File: src/rtl/moore_table_fsm_if.sv
// moore_table_fsm_if: host-side table programming port.
// master = host/config side, slave = the FSM.
interface moore_table_fsm_if #(
  parameter int NUM_STATES = 5,
  parameter int IN_W       = 2,
  parameter int OUT_W      = 1
);
  localparam int ST_W = $clog2(NUM_STATES);

  logic             cfg_tr_we;
  logic             cfg_out_we;
  logic [ST_W-1:0]  cfg_state;
  logic [IN_W-1:0]  cfg_in;
  logic [ST_W-1:0]  cfg_next;
  logic [OUT_W-1:0] cfg_out;
  logic             cfg_err;

  modport master (
    output cfg_tr_we,
    output cfg_out_we,
    output cfg_state,
    output cfg_in,
    output cfg_next,
    output cfg_out,
    input  cfg_err
  );

  modport slave (
    input  cfg_tr_we,
    input  cfg_out_we,
    input  cfg_state,
    input  cfg_in,
    input  cfg_next,
    input  cfg_out,
    output cfg_err
  );
endinterface

File: src/rtl/moore_table_fsm.sv
// moore_table_fsm: run-time programmable Moore FSM (transition + output tables).
// MOORE_TABLE_DWELL_EN builds the saturating dwell counter; else dwell is 0.
module moore_table_fsm #(
  parameter int NUM_STATES = 5,
  parameter int IN_W       = 2,
  parameter int OUT_W      = 1,
  parameter int DWELL_W    = 8,
  localparam int ST_W      = $clog2(NUM_STATES)
) (
  input  logic               clock,
  input  logic               reset,
  input  logic               en,
  input  logic [IN_W-1:0]    data_in,
  output logic [OUT_W-1:0]   data_out,
  output logic [ST_W-1:0]    pres_state,
  output logic               state_chg,
  output logic [DWELL_W-1:0] dwell,
  moore_table_fsm_if.slave   cfg
);
  localparam int NIN = 1 << IN_W;

  logic [ST_W-1:0]  tr_tbl  [NUM_STATES][NIN];
  logic [OUT_W-1:0] out_tbl [NUM_STATES];

  logic             pres_ok;
  logic [ST_W-1:0]  nxt;
  logic [OUT_W-1:0] dout_c;
  logic             st_ok;
  logic             nx_ok;
  logic             tr_ok;
  logic             out_ok;
  logic             wr_err;

  // Next state from the pre-edge table; out-of-range state recovers to 0.
  always_comb begin
    pres_ok = int'(pres_state) < NUM_STATES;
    nxt     = pres_state;
    dout_c  = '0;
    if (!pres_ok) begin
      nxt = '0;
    end else begin
      dout_c = out_tbl[pres_state];
      if (en) nxt = tr_tbl[pres_state][data_in];
    end
  end

  assign data_out = dout_c;

  // Config write qualification; tr and out writes are judged separately.
  always_comb begin
    st_ok  = int'(cfg.cfg_state) < NUM_STATES;
    nx_ok  = int'(cfg.cfg_next) < NUM_STATES;
    tr_ok  = cfg.cfg_tr_we && st_ok && nx_ok;
    out_ok = cfg.cfg_out_we && st_ok;
    wr_err = (cfg.cfg_tr_we && !(st_ok && nx_ok)) ||
             (cfg.cfg_out_we && !st_ok);
  end

  // State, strobes, tables and dwell; reset wins over en and writes.
  always_ff @(posedge clock) begin
    if (!reset) begin
      pres_state  <= '0;
      state_chg   <= 1'b0;
      cfg.cfg_err <= 1'b0;
      for (int s = 0; s < NUM_STATES; s++) begin
        out_tbl[s] <= '0;
        for (int i = 0; i < NIN; i++) begin
          tr_tbl[s][i] <= ST_W'(s);
        end
      end
`ifdef MOORE_TABLE_DWELL_EN
      dwell <= '0;
`endif
    end else begin
      pres_state  <= nxt;
      state_chg   <= nxt != pres_state;
      cfg.cfg_err <= wr_err;
      if (tr_ok) begin
        tr_tbl[cfg.cfg_state][cfg.cfg_in] <= cfg.cfg_next;
      end
      if (out_ok) begin
        out_tbl[cfg.cfg_state] <= cfg.cfg_out;
      end
`ifdef MOORE_TABLE_DWELL_EN
      if (nxt != pres_state) begin
        dwell <= '0;
      end else if (en && dwell != '1) begin
        dwell <= dwell + DWELL_W'(1);
      end
`endif
    end
  end

`ifndef MOORE_TABLE_DWELL_EN
  assign dwell = '0;
`endif

endmodule

File: src/flat_wrapper.sv
// flat-port wrapper written by rule: the top's interface ports become plain ports
module moore_table_fsm_flat 
#(
  parameter int NUM_STATES = 5,
  parameter int IN_W       = 2,
  parameter int OUT_W      = 1,
  parameter int DWELL_W    = 8,
  localparam int ST_W      = $clog2(NUM_STATES)
)
  (clock, reset, en, data_in, data_out, pres_state, state_chg, dwell, cfg_cfg_tr_we, cfg_cfg_out_we, cfg_cfg_state, cfg_cfg_in, cfg_cfg_next, cfg_cfg_out, cfg_cfg_err);
  moore_table_fsm_if #(.NUM_STATES(NUM_STATES), .IN_W(IN_W), .OUT_W(OUT_W)) cfg_i ();
  input  logic clock;
  input  logic reset;
  input  logic en;
  input  logic [IN_W-1:0] data_in;
  output logic [OUT_W-1:0] data_out;
  output logic [ST_W-1:0] pres_state;
  output logic state_chg;
  output logic [DWELL_W-1:0] dwell;
  input wire logic [$bits(cfg_i.cfg_tr_we)-1:0] cfg_cfg_tr_we;
  input wire logic [$bits(cfg_i.cfg_out_we)-1:0] cfg_cfg_out_we;
  input wire logic [$bits(cfg_i.cfg_state)-1:0] cfg_cfg_state;
  input wire logic [$bits(cfg_i.cfg_in)-1:0] cfg_cfg_in;
  input wire logic [$bits(cfg_i.cfg_next)-1:0] cfg_cfg_next;
  input wire logic [$bits(cfg_i.cfg_out)-1:0] cfg_cfg_out;
  output wire logic [$bits(cfg_i.cfg_err)-1:0] cfg_cfg_err;
  assign cfg_i.cfg_tr_we = cfg_cfg_tr_we;
  assign cfg_i.cfg_out_we = cfg_cfg_out_we;
  assign cfg_i.cfg_state = cfg_cfg_state;
  assign cfg_i.cfg_in = cfg_cfg_in;
  assign cfg_i.cfg_next = cfg_cfg_next;
  assign cfg_i.cfg_out = cfg_cfg_out;
  assign cfg_cfg_err = cfg_i.cfg_err;
  moore_table_fsm #(.NUM_STATES(NUM_STATES), .IN_W(IN_W), .OUT_W(OUT_W), .DWELL_W(DWELL_W)) u_core (.clock(clock), .reset(reset), .en(en), .data_in(data_in), .data_out(data_out), .pres_state(pres_state), .state_chg(state_chg), .dwell(dwell), .cfg(cfg_i));
endmodule
File: config.mk
export PLATFORM = ihp-sg13g2
export DESIGN_NAME = moore_table_fsm_flat
export DESIGN_NICKNAME = d
export VERILOG_FILES = /design/src/rtl/moore_table_fsm_if.sv /design/src/rtl/moore_table_fsm.sv /design/src/flat_wrapper.sv
export SDC_FILE = /design/constraint.sdc
export NUM_CORES = 1
export LEC_CHECK = 0
export CORE_UTILIZATION = 43
export DETAILED_ROUTE_END_ITERATION = 10
export DONT_BUFFER_PORTS = 1
export SLEW_MARGIN = 0
export SYNTH_ARGS = -nofsm -noshare
export SYNTH_HDL_FRONTEND = slang
export SYNTH_SLANG_ARGS = --single-unit
File: constraint.sdc
create_clock -name clock -period 1.2 [get_ports clock]
set_input_delay 0.12 -clock clock [delete_from_list [all_inputs] [get_ports clock]]
set_output_delay 0.12 -clock clock [all_outputs]
set_load 0.1 [all_outputs]
Word level (Yosys, flattened, before mapping)
Memories as Yosys holds them, arrays and structs flattened. A register that Yosys moved wholly into a read port is not among the register bits.
Index checks and enable logic that the tools add are counted.
{ "totals": {"out_inout_bits": 14, "mem_count": 2, "mem_bits_rw": 65, "register_bits": 5, "input_bits": 16, "word_cells": 49} }
{ "memory_table": {"columns": ["memory", "depth", "width", "read_ports", "rd_ports_with_merged_regs", "write_ports", "line_no", "source"], "rows": [
  ["u_core.tr_tbl", 5, 12, 1, 1, 5, "moore_table_fsm.sv:22", "logic [ST_W-1:0] tr_tbl [NUM_STATES][NIN];"],
  ["u_core.out_tbl", 5, 1, 1, 1, 5, "moore_table_fsm.sv:23", "logic [OUT_W-1:0] out_tbl [NUM_STATES];"]
]} }
{ "op_classes": {"n_bitwise": 2, "magnitude_cmp": 6, "n_reduce_logical": 12, "n_mux": 23, "eq_ne": 1} }
{ "op_table": {"columns": ["op", "count"], "rows": [
  ["$mux 12", 3],
  ["$mux 3", 9],
  ["$reduce_or 12->1", 1],
  ["$lt 3x3->1 const B", 3],
  ["$mux 1", 9],
  ["$logic_and 1x1->1", 7],
  ["$bmux 3 s2", 1],
  ["$demux 3 s2", 1],
  ["$ge 3x3->1 const B", 2],
  ["$not 2->3", 2],
  ["$lt 3x1->1 const B", 1],
  ["$ne 3x3->1", 1],
  ["$logic_not 1->1", 2],
  ["$logic_or 1x1->1", 1],
  ["$reduce_or 1->1", 1]
]} }

Depth between registers and ports, before layout
Gate-level depths: netlist (run 1).
{ "depth": {"depth_word": 8, "depth_mapped": 9, "mapped_depth_nobuf": 7} }

Least setup slack after synthesis (run 1)
Ideal clock, no wire load.
{ "synth_timing": {"path_type": "reg2out", "start": "register u_core.pres_state[2]", "end": "output port data_out", "arrival_ns": 1.688, "stages_incl_launch_ff": 6, "path_buffers": 2, "slack_ns": -0.608, "t_required_ns": 1.080, "cell_sequence": "dfrbpq_1 > buf_8 > buf_4 > mux2_1 > a22oi_1 > o21ai_1"} }
{ "synth_via": {"elab_chain_len": 2} }
{ "synth_rtl": {"columns": ["item", "line_no", "source"], "rows": [
  ["from (decl)", "moore_table_fsm.sv:15", "output logic [ST_W-1:0] pres_state,"],
  ["from (signal assigned)", "moore_table_fsm.sv:75", "pres_state <= nxt;"],
  ["$lt 3x3->1", "moore_table_fsm.sv:36", "pres_ok = int'(pres_state) < NUM_STATES;"],
  ["$mux 1", "moore_table_fsm.sv:39", "if (!pres_ok) begin"],
  ["to (decl)", "flat_wrapper.sv:16", "output logic [OUT_W-1:0] data_out;"]
]} }
Every way passes these cells.

Worst setup path after layout (run 1)
{ "layout_timing": {"start": "register u_core.pres_state[0]", "end": "register u_core.state_chg"} }
{ "layout_via": {"elab_chain_len": 3, "word_cells_on_any_way": 4, "cone_classes": "order compare (1); eq/ne (1); mux (2)"} }
{ "layout_rtl": {"columns": ["item", "line_no", "source"], "rows": [
  ["$lt 3x3->1 or $mux 3 (tied branches)", "moore_table_fsm.sv:36, moore_table_fsm.sv:43", null],
  ["$mux 3", "moore_table_fsm.sv:39", null],
  ["$ne 3x3->1 *", "moore_table_fsm.sv:76", "state_chg <= nxt != pres_state;"],
  ["to (signal assigned)", "moore_table_fsm.sv:76", null],
  ["to (decl)", "moore_table_fsm.sv:16", "output logic state_chg,"]
]} }
Every way passes the cells marked *; elsewhere a longest branch is shown, timed or not.
A chain may end at the register's enable or synchronous reset.

==> Implementation_results.wiki, run 1 <==
{| class="wikitable"
! Metric !! Value
|-
| Headroom to the max-slew limit || 83.0%
|-
| Largest clock skew in the final design || 6.91 ps
|-
| Count of H-tree levels built during CTS || 4
|-
| Horizontal extent of the die || 163 um
|-
| Clock network fraction of design power || 32.2%
|-
| Remaining antenna violation count || 0
|-
| DRC violation count after routing || 0
|-
| Effective utilization at floorplan || 44.1%
|-
| Number of maximum-capacitance violations || 0
|-
| Flop2flop setup slack || -170 ps
|-
| Detailed placer's ending HPWL || 11.1 mm
|-
| Highest Clock Rate || 730 MHz
|-
| Slew at the pin closest to its max-slew limit || 427 ps
|-
| Crit-path leading delay family || compound AO/OA/AOI/OAI gates
|-
| Count of distinct cell types in the synthesized netlist || 35
|-
| Min setup slack post-route || -169 ps
|-
| Proportion of total power due to net switching || 18.8%
|-
| DRC violation total after the first TritonRoute iteration || 155
|-
| Worst reg2reg path depth || 8
|-
| CP arrival || 1580 ps
|-
| P_int || 0.00432 W
|-
| Core Rows || 33
|-
| Layout cell share with drive strength beyond 1 || 10.7%
|-
| Die area || 26400 um^2
|-
| Vias in the first global route || 3511
|-
| Hold Crit Class || in2reg
|-
| Non-Filler Instances || 577
|-
| Num ports || 30
|-
| Capture point of the worst path || u_core.state_chg
|-
| Area growth from synthesis to final layout || 22.4%
|-
| Length of the first detailed-routing pass in iterations || 4
|-
| Setup-failing EPs final || 4
|-
| Delay contributed by the slowest stage of the critical path || 230 ps
|-
| CTS tree || done
|-
| Startpoint of the lowest-slack register-to-register path || u_core.pres_state[0]
|-
| Run status || finished with violations
|-
| Number of buffers created by CTS || 17
|-
| Number of antenna violations at the first check in global routing || 0
|-
| Clock transition at the registers of the reported paths || 30 ps
|-
| Final number of max-transition violations || 0
|-
| Type of the worst setup path || reg2reg
|-
| Port-buffer cells || 0
|-
| Startpoint type of the worst setup path || register
|-
| RSZ-0062 raised after global routing || yes
|-
| Number of buffers between clock root and the deepest sink || 2
|-
| Reported leakage power || 498 nW
|-
| Chip height || 163 um
|-
| Cell Area, Synth || 7000 um^2
|-
| Origin of the worst setup path || u_core.pres_state[0]
|-
| Number of flip-flops and latches in the synthesized netlist || 70
|-
| Vias per cell || 5.86
|-
| Failing checks || fanout limit, setup timing
|-
| CP max-delay cell || sg13g2_dfrbpq_2
|-
| Library cell used as clock root buffer || sg13g2_buf_4
|-
| DRT Wirelength || 15.5 mm
|-
| Core area || 15900 um^2
|-
| Clock network latency to the later pin of the worst-skew pair || 340 ps
|-
| Pins over their fanout limit || 1
|-
| Data required, critical path || 1410 ps
|-
| Post-placement cell count || 524
|-
| Vias || 3379
|-
| ANT cells || 0
|-
| Count of final hold-check violations || 0
|-
| Number of clock sinks || 70
|-
| Worst reg2reg path endpoint || u_core.state_chg
|-
| Global route overflow || 0
|-
| Post-route minimum period || 1370 ps
|-
| Count of buffering cells on the critical path with inverters included || 2
|-
| Type of destination of the critical path || register
|-
| Mean Syn Cell Area || 17.0 um^2
|-
| Total power per unit cell area || 621 nW/um^2
|-
| Sequential Power Share || 59.2%
|-
| Total number of cells along the worst setup path || 8
|-
| Worst VDD drop || 0.00969 V
|-
| Overall global routing resource usage || 8.16%
|-
| Weighted congestion reported at the end of routability-driven placement || 0.490
|-
| Final sum of negative setup slack || -529 ps
|-
| Ratio of final minimum period to clock period || 114%
|-
| Fraction of power consumed by combinational cells || 8.6%
|-
| Number of filler instances in the final layout || 891
|-
| Reported net switching power || 0.00100 W
|-
| Ordered cell list for the critical path || buf_2, buf_4, mux2_1, a21oi_1, a22oi_1, a21o_1, a221oi_1, a21oi_1
|-
| Fin nets || 585
|-
| Most common cell type on the critical path || sg13g2_a21oi_1
|-
| Wire length per cell after detailed routing || 26.9 um
|-
| Number of tap instances || 0
|-
| Sequential element share of the synthesized area || 49.0%
|-
| Synthesis warning total || 5
|-
| Largest net degree at the start of global routing || 39
|-
| Global-route wire length before repair || 23.8 mm
|-
| Cell count after synthesis || 413
|-
| Highest net fanout along the worst path || 6
|}
registers in the layout, indices dropped and copies added (netlist names):
register / count
u_core.out_tbl: 5
u_core.tr_tbl: 60
u_core.pres_state: 3
u_core.cfg.cfg_err: 1
u_core.state_chg: 1
timing repair:
action,in CTS,in global routing
endpoints found under the setup margin,5,5
resized for setup,4,1
setup buffers,4,1
gates cloned,0,0
hold endpoints to repair,47,2
pin swaps,8,6
hold buffers,14,1
synth_stat cells, drive strengths merged:
| master | count | share of area, % |
|---|---|---|
| mux2 | 30 | 7.8 |
| nand2b | 8 | 1.3 |
| or3 | 1 | 0.18 |
| a221oi | 6 | 1.2 |
| a22oi | 5 | 0.77 |
| or4 | 1 | 0.21 |
| inv | 11 | 0.86 |
| nand3 | 39 | 5.1 |
| a21o | 5 | 0.91 |
| nand4 | 1 | 0.16 |
| or2 | 1 | 0.16 |
| buf | 28 | 5.8 |
| a21oi | 43 | 5.6 |
| mux4 | 2 | 1.1 |
| xnor2 | 1 | 0.21 |
| nand2 | 40 | 4.2 |
| o21ai | 48 | 6.2 |
| and3 | 1 | 0.18 |
| nor3 | 12 | 1.8 |
| and2 | 8 | 1.0 |
| nor2 | 37 | 4.0 |
| tielo | 1 | 0.10 |
| nand3b | 6 | 1.1 |
| tiehi | 1 | 0.10 |
| dfrbpq | 70 | 49 |
| nor2b | 7 | 1.0 |
how the worst min path moves through the flow:
stage                          from                   end  slack, ps  depth (start not counted)
finish                           en  u_core.pres_state[2]         20                          3
global route        cfg_cfg_next[2]   u_core.tr_tbl[0][4]          3                          3
CTS                           reset   u_core.tr_tbl[4][2]          1                          3
detailed placement               en  u_core.pres_state[2]        220                          1
global placement              reset     u_core.out_tbl[3]        220                          1
floorplan                        en  u_core.pres_state[2]        190                          1
cell usage in the layout, fill, tap and decap left out, types with 14 or more instances in the layout:
cell / instances
sg13g2_mux2_1: 30
sg13g2_inv_1: 20
sg13g2_a21oi_1: 41
sg13g2_buf_8: 24
sg13g2_buf_1: 49
sg13g2_dlygate4sd3_1: 15
sg13g2_nand3_1: 39
sg13g2_nor2_1: 33
sg13g2_dfrbpq_1: 67
sg13g2_o21ai_1: 48
sg13g2_buf_2: 14
sg13g2_tiehi: 70
sg13g2_nand2_1: 38
per-stage QoR:
| stage | setup slack (ps) | total power, W | hold WS (ps) | area (um^2) | utilization, % |
|---|---|---|---|---|---|
| 3_3_place_gp | -185 | 0.00356 | 225 | 7740 | 48.8 |
| 4_1_cts | -168 | 0.00532 | 1.25 | 8500 | 53.6 |
| 6_report | -169 | 0.00532 | 19.3 | 8570 | 54.0 |
| 2_1_floorplan | -385 | 0.00351 | 191 | 7590 | - |
| 5_1_grt | -257 | 0.00550 | 3.31 | 8570 | 54.0 |
| 3_5_place_dp | -197 | 0.00356 | 223 | 7740 | 48.8 |
tightest hold or removal path: cells and delay by family:
| kind | cells | cell delay [ps] |
|---|---|---|
| AO/OA/AOI/OAI | 2 | 120 |
| AND/OR/NAND/NOR | 1 | 80 |
kinds of logic (layout without fill, tap and decap cells):
group,Yosys count,after routing,synth area share (%)
AND/OR/NAND/NOR,162,162,20.3
AO/OA/AOI/OAI,107,107,14.8
flip-flops,70,70,49.0
buffers and inverters,39,127,6.61
multiplexers,32,32,8.86
other,2,78,0.207
XOR/XNOR,1,1,0.207
cell type report:
class / count / area, um^2 / area share [%]
sequential: 70 / 3430 / 40.1
multi-input combinational: 302 / 3100 / 36.2
timing repair buffer: 89 / 960 / 11.2
tie: 78 / 566 / 6.60
clock buffer: 17 / 392 / 4.57
inverter: 11 / 61.7 / 0.720
clock inverter: 10 / 54.4 / 0.635
routing by layer:
| metal | wire length, um | vias up | global-route usage [%] | part of all wire (%) |
|---|---|---|---|---|
| Metal1 | - | 1752 | - | - |
| Metal2 | 7760 | 1506 | 19.2 | 50 |
| Metal3 | 6860 | 121 | 13.5 | 44 |
| Metal4 | 889 | 0 | 0.503 | 5.7 |
| Metal5 | 0 | - | 0 | 0 |
power groups by stage:
stage / clock network, W / logic (W) / registers, W
floorplan: 0 / 0.000320 / 0.00319
global placement: 0 / 0.000375 / 0.00318
detailed placement: 0 / 0.000377 / 0.00318
CTS: 0.00174 / 0.000436 / 0.00315
global route: 0.00185 / 0.000495 / 0.00315
finish: 0.00171 / 0.000458 / 0.00315
Power figures use the tool's default switching activity.
==> run 2: changes to the inputs <==
--- a/config.mk
+++ b/config.mk
@@ -5,9 +5,13 @@
 export SDC_FILE = /design/constraint.sdc
 export NUM_CORES = 1
 export LEC_CHECK = 0
-export CORE_UTILIZATION = 43
+export CELL_PAD_IN_SITES_DETAIL_PLACEMENT = 1
+export CELL_PAD_IN_SITES_GLOBAL_PLACEMENT = 2
+export CORE_UTILIZATION = 37
 export DETAILED_ROUTE_END_ITERATION = 10
 export DONT_BUFFER_PORTS = 1
+export PLACE_DENSITY_LB_ADDON = 0.1
+export SETUP_SLACK_MARGIN = 0.1
 export SLEW_MARGIN = 0
 export SYNTH_ARGS = -nofsm -noshare
 export SYNTH_HDL_FRONTEND = slang
==> run 2 against run 1 <==
Against the previous run: the flow still finishes with violations (fanout limit, setup timing); via count increased by 2.1%; utilization down 6.8 points; maximum frequency shrank 3.4%; largest power group unchanged; non-clock buffer count grew 9; worst hold slack improved by 0.63 ps; combinational power increased by 9.4%; sequential share of layout area shrank 1.2 points; setup slack got worse by 49 ps; highest routed layer is now Metal5; flip-flop and latch count unchanged; die area up 13%; global-route usage grew 0.079 points; clock-buffer cell count grew 5.
==> Implementation_results.wiki, run 2 (synthesized netlist as in run 1, its figures left out) <==
{| class="wikitable"
! Metric !! Value
|-
| Global-route wire length before repair || 26.4 mm
|-
| Detailed placer's ending HPWL || 12.8 mm
|-
| Total number of cells along the worst setup path || 11
|-
| Startpoint of the lowest-slack register-to-register path || u_core.pres_state[2]
|-
| Effective utilization at floorplan || 37.5%
|-
| Worst-case setup slack after placement || -146 ps
|-
| Core area || 18700 um^2
|-
| Worst Hold Slack || 19.9 ps
|-
| Hold Crit Class || in2reg
|-
| Core Rows || 36
|-
| DRC violation total after the first TritonRoute iteration || 208
|-
| Run status || finished with violations
|-
| Crit-path leading delay family || compound AO/OA/AOI/OAI gates
|-
| DRC violation count after routing || 0
|-
| Slew at the pin closest to its max-slew limit || 418 ps
|-
| Number of flip-flops under the largest register name || 60
|-
| Count of final hold-check violations || 0
|-
| Global route overflow || 0
|-
| Setup-failing EPs final || 5
|-
| Chip height || 173 um
|-
| Fin nets || 594
|-
| Non-Filler Instances || 591
|-
| Failing checks || fanout limit, setup timing
|-
| Worst reg2reg path depth || 11
|-
| Die area || 29800 um^2
|-
| CTS tree || done
|-
| Overall global routing resource usage || 8.24%
|-
| Worst VDD drop || 0.00657 V
|-
| Length of the first detailed-routing pass in iterations || 4
|-
| Ratio of final minimum period to clock period || 118%
|-
| Startpoint type of the worst setup path || register
|-
| Most common cell after layout, fill and taps aside || sg13g2_tiehi
|-
| Largest clock skew in the final design || 5.26 ps
|-
| ANT cells || 0
|-
| Final sum of negative setup slack || -725 ps
|-
| Count of buffering cells on the critical path with inverters included || 4
|-
| Remaining antenna violation count || 0
|-
| DRT Wirelength || 17.4 mm
|-
| Post-placement cell count || 527
|-
| Number of clock sinks || 70
|-
| Data required, critical path || 1410 ps
|-
| Vias || 3450
|-
| Capture point of the worst path || u_core.state_chg
|-
| Worst reg2reg path endpoint || u_core.state_chg
|-
| Area growth from synthesis to final layout || 26.1%
|-
| Pins over their fanout limit || 1
|-
| Wire length per cell after detailed routing || 29.5 um
|-
| Min setup slack post-route || -218 ps
|-
| Delay contributed by the slowest stage of the critical path || 240 ps
|-
| Horizontal extent of the die || 173 um
|-
| Ordered cell list for the critical path || buf_8, buf_2, buf_8, nand2b_1, a21oi_2, o21ai_1, a221oi_1, buf_1, a21o_1, a221oi_1, a21oi_1
|-
| Clock transition at the registers of the reported paths || 40 ps
|-
| Biggest regs || u_core.tr_tbl x60, u_core.out_tbl x5, u_core.pres_state x3
|-
| Number of buffers created by CTS || 17
|-
| Clock network latency to the later pin of the worst-skew pair || 340 ps
|-
| Highest Clock Rate || 705 MHz
|-
| Weighted congestion reported at the end of routability-driven placement || 0.482
|-
| Largest net degree at the start of global routing || 39
|-
| Port-buffer cells || 0
|-
| Headroom to the max-slew limit || 83.3%
|-
| Final number of max-transition violations || 0
|-
| CP arrival || 1630 ps
|-
| Number of maximum-capacitance violations || 0
|-
| Num ports || 30
|-
| Most frequent cells in the layout || sg13g2_tiehi, sg13g2_dfrbpq_1, sg13g2_buf_1
|-
| Layout cell share with drive strength beyond 1 || 13.5%
|-
| Pwr Total || 0.00545 W
|-
| Vias in the first global route || 3677
|-
| Number of buffers between clock root and the deepest sink || 2
|-
| RSZ-0062 raised after global routing || yes
|-
| Library cell used as clock root buffer || sg13g2_buf_4
|-
| Total power per unit cell area || 617 nW/um^2
|-
| Post-route minimum period || 1420 ps
|-
| CP max-delay cell || sg13g2_a221oi_1
|-
| Highest net fanout along the worst path || 3
|-
| Type of destination of the critical path || register
|-
| Number of tap instances || 0
|-
| Vias per cell || 5.84
|-
| Origin of the worst setup path || u_core.pres_state[2]
|-
| Number of antenna violations at the first check in global routing || 0
|-
| Count of H-tree levels built during CTS || 4
|-
| Flop2flop setup slack || -220 ps
|-
| Reported leakage power || 616 nW
|-
| Type of the worst setup path || reg2reg
|-
| Largest Register || u_core.tr_tbl
|}
==> run 2: area by class of cell <==
class	instances	area, um^2
Multi-Input combinational cell	302	3130
Sequential cell	70	3430
Fill cell	1289	9850
Tie cell	78	566
Clock inverter	10	54.4
Clock buffer	22	428
Inverter	11	61.7
Timing Repair Buffer	98	1160
==> run 2: worst min-delay path by stage <==
stage | endpoint | from | cells past startpoint
final | u_core.out_tbl[2] | cfg_cfg_state[0] | 3
after detailed placement | u_core.out_tbl[3] | reset | 1
after global routing | u_core.pres_state[2] | en | 3
after floorplan | u_core.pres_state[2] | en | 1
after global placement | u_core.out_tbl[4] | reset | 1
after CTS | u_core.out_tbl[2] | cfg_cfg_out_we | 3
==> run 2: worst min-delay path: cells and delay by family <==
family,cells,cell delay (ps)
and+or+nand+nor,2,150
AOI/OAI and AO/OA,1,50
==> run 2: where the power goes <==
part	internal [W]	switching (W)	total, W
clock network	0.00108	0.000719	0.00180
registers	0.00311	0.0000411	0.00315
logic	0.000207	0.000294	0.000501
==> run 2: through the flow <==
stage / cell area [um^2] / util, %
floorplan: 7590 / -
global placement: 7790 / 41.7
detailed placement: 7790 / 41.7
CTS: 8620 / 46.2
global route: 8830 / 47.3
finish: 8830 / 47.3
==> run 2: metal layers <==
layer,vias to the layer above,GRT usage [%],wire length [um]
Metal1,1777,-,-
Metal2,1607,20.0,9050
Metal3,63,13.6,7880
Metal4,3,0,472
Metal5,-,0,26
==> run 2: repair_timing <==
item                                   CTS  global route
endpoints found under the hold margin   44             0
setup buffers                            7             8
setup endpoints to repair                8            17
hold buffers                            11             0
gates resized for setup                 13            17
pin swaps                                2            13
==> run 3: changes to the inputs <==
--- a/config.mk
+++ b/config.mk
@@ -5,12 +5,11 @@
 export SDC_FILE = /design/constraint.sdc
 export NUM_CORES = 1
 export LEC_CHECK = 0
-export CELL_PAD_IN_SITES_DETAIL_PLACEMENT = 1
-export CELL_PAD_IN_SITES_GLOBAL_PLACEMENT = 2
-export CORE_UTILIZATION = 37
+export CORE_ASPECT_RATIO = 0.8
+export CORE_UTILIZATION = 43
 export DETAILED_ROUTE_END_ITERATION = 10
 export DONT_BUFFER_PORTS = 1
-export PLACE_DENSITY_LB_ADDON = 0.1
+export GPL_TIMING_DRIVEN = 0
 export SETUP_SLACK_MARGIN = 0.1
 export SLEW_MARGIN = 0
 export SYNTH_ARGS = -nofsm -noshare
==> run 3 against run 2 <==
Against the previous run: the flow still finishes with violations (fanout limit, setup timing); critical path depth down 5; flip-flop and latch count unchanged; die area down 11%; utilization up 11 points; combinational power up 1%; largest cell class unchanged; largest power group unchanged; highest routed layer unchanged.
==> Implementation_results.wiki, run 3 (synthesized netlist as in run 1, its figures left out) <==
{| class="wikitable"
! Metric !! Value
|-
| Run status || finished with violations
|-
| Failing checks || fanout limit, setup timing
|-
| Overall global routing resource usage || 9.33%
|-
| Final non-filler cell area || 9080 um^2
|-
| Metal4 Routed Length || 1.07 mm
|-
| Pins over their fanout limit || 1
|-
| DRC violation total after the first TritonRoute iteration || 255
|-
| DRC violation count after routing || 0
|-
| Number of maximum-capacitance violations || 0
|-
| Metal2 Wirelength || 7.86 mm
|-
| Highest Clock Rate || 501 MHz
|-
| Data required, critical path || 1080 ps
|-
| Die area || 26500 um^2
|-
| Reported leakage power || 468 nW
|-
| CP max-delay cell || sg13g2_o21ai_1
|-
| Library cell used as clock root buffer || sg13g2_buf_8
|-
| Vias in the first global route || 3555
|-
| CTS tree || done
|-
| Startpoint type of the worst setup path || register
|-
| Chip height || 149 um
|-
| Min setup slack post-route || -796 ps
|-
| Largest net degree at the start of global routing || 17
|-
| Global-route wire length before repair || 26.3 mm
|-
| Startpoint of the lowest-slack register-to-register path || u_core.pres_state[2]
|-
| Number of buffers created by CTS || 17
|-
| Slew at the pin closest to its max-slew limit || 1030 ps
|-
| Final sum of negative setup slack || -2880 ps
|-
| Number of clock sinks || 70
|-
| Area growth from synthesis to final layout || 29.7%
|-
| Vias || 3451
|-
| Most frequent cells in the layout || sg13g2_tiehi, sg13g2_dfrbpq_1, sg13g2_o21ai_1
|-
| Crit-path leading delay family || compound AO/OA/AOI/OAI gates
|-
| Most common cell after layout, fill and taps aside || sg13g2_tiehi
|-
| Hold Crit Class || in2reg
|-
| Post-route minimum period || 2000 ps
|-
| Pwr Total || 0.00654 W
|-
| Count of buffering cells on the critical path with inverters included || 3
|-
| Core Rows || 29
|-
| Core area || 15600 um^2
|-
| Number of antenna violations at the first check in global routing || 0
|-
| Final number of max-transition violations || 0
|-
| Remaining antenna violation count || 0
|-
| Post-place instance area || 7720 um^2
|-
| Count of H-tree levels built during CTS || 4
|-
| Ordered cell list for the critical path || buf_8, buf_16, buf_16, mux2_1, a22oi_1, o21ai_1
|-
| Hold path startpoint || cfg_cfg_next[0]
|-
| Highest net fanout along the worst path || 3
|-
| RSZ-0062 raised after global routing || yes
|-
| Wire length per cell after detailed routing || 31.3 um
|-
| Clock transition at the registers of the reported paths || 30 ps
|-
| Weighted congestion reported at the end of routability-driven placement || 0.497
|-
| Share of the core filled with cells || 58.3%
|-
| Length of the first detailed-routing pass in iterations || 4
|-
| Largest Register || u_core.tr_tbl
|-
| Metal3 routed WL || 8.60 mm
|-
| Vias per cell || 6.14
|-
| Detailed placer's ending HPWL || 13.1 mm
|-
| Num ports || 30
|-
| Horizontal extent of the die || 178 um
|-
| Number of filler instances in the final layout || 840
|-
| Layout cell share with drive strength beyond 1 || 15.7%
|-
| Global route overflow || 0
|-
| Worst VDD drop || 0.00685 V
|-
| Number of tap instances || 0
|-
| Number of buffers between clock root and the deepest sink || 2
|-
| Effective utilization at floorplan || 45.0%
|-
| Setup-failing EPs final || 5
|-
| Count of final hold-check violations || 0
|-
| Type of destination of the critical path || output pin
|-
| Origin of the worst setup path || u_core.pres_state[2]
|-
| DRT Wirelength || 17.6 mm
|-
| Port-buffer cells || 0
|-
| Clock network latency to the later pin of the worst-skew pair || 290 ps
|-
| Most common cell type on the critical path || sg13g2_buf_16
|-
| Fin nets || 570
|-
| Headroom to the max-slew limit || 58.7%
|-
| Biggest regs || u_core.tr_tbl x60, u_core.out_tbl x5, u_core.pres_state x3
|-
| Total power per unit cell area || 720 nW/um^2
|-
| Largest clock skew in the final design || 4.63 ps
|-
| Type of the worst setup path || reg2out
|-
| Number of flip-flops under the largest register name || 60
|-
| ANT cells || 0
|-
| Ratio of final minimum period to clock period || 166%
|-
| Delay contributed by the slowest stage of the critical path || 800 ps
|-
| CP arrival || 1880 ps
|-
| Worst Hold Slack || 22.3 ps
|}
-- run 3: per-stage QoR --
step,std cells,setup slack (ps)
2_1_floorplan,489,-385
3_3_place_gp,489,-524
3_5_place_dp,507,-910
4_1_cts,557,-835
5_1_grt,562,-890
6_report,562,-796
-- run 3: tightest hold or removal path, stage by stage --
cell            delay, ps
sg13g2_and2_1          70
sg13g2_nor2_1          60
sg13g2_a21oi_1         30
-- run 3: timing repair --
| action | in CTS | in global routing |
|---|---|---|
| pin swaps | 8 | 12 |
| setup buffers | 15 | 5 |
| endpoints found under the setup margin | 41 | 61 |
| resized for setup | 31 | 17 |
| hold buffers | 8 | 0 |
| endpoints found under the hold margin | 10 | 0 |
-- run 3: cell type report --
cell class	count	area [um^2]	area share [%]
plain buffers	28	443	4.88
inverters	11	61.7	0.679
clock buffers	17	749	8.25
flip-flops and latches	70	3430	37.8
repair buffers	46	606	6.67
tie cells	78	566	6.24
clock inverters	10	54.4	0.600
multi-input cells	302	3160	34.9
-- run 3: power by group --
part	switching, W	total [W]	internal [W]
clock network	0.000841	0.00286	0.00202
logic	0.000295	0.000507	0.000212
registers	0.0000577	0.00317	0.00312
-- run 3: final timing paths --
path,to,cells past startpoint,slack (ps)
max,data_out,6,-800
min,u_core.tr_tbl[1][9],3,20
max reg2reg,u_core.state_chg,13,-720
min reg2reg,u_core.tr_tbl[1][2],2,290
-- run 3: routing by layer --
layer	global-route usage, %	share of wire (%)	up-vias
Metal1	-	-	1723
Metal2	20.7	45	1567
Metal3	16.9	49	154
Metal4	0.0691	6.1	7
Metal5	0	0.42	-
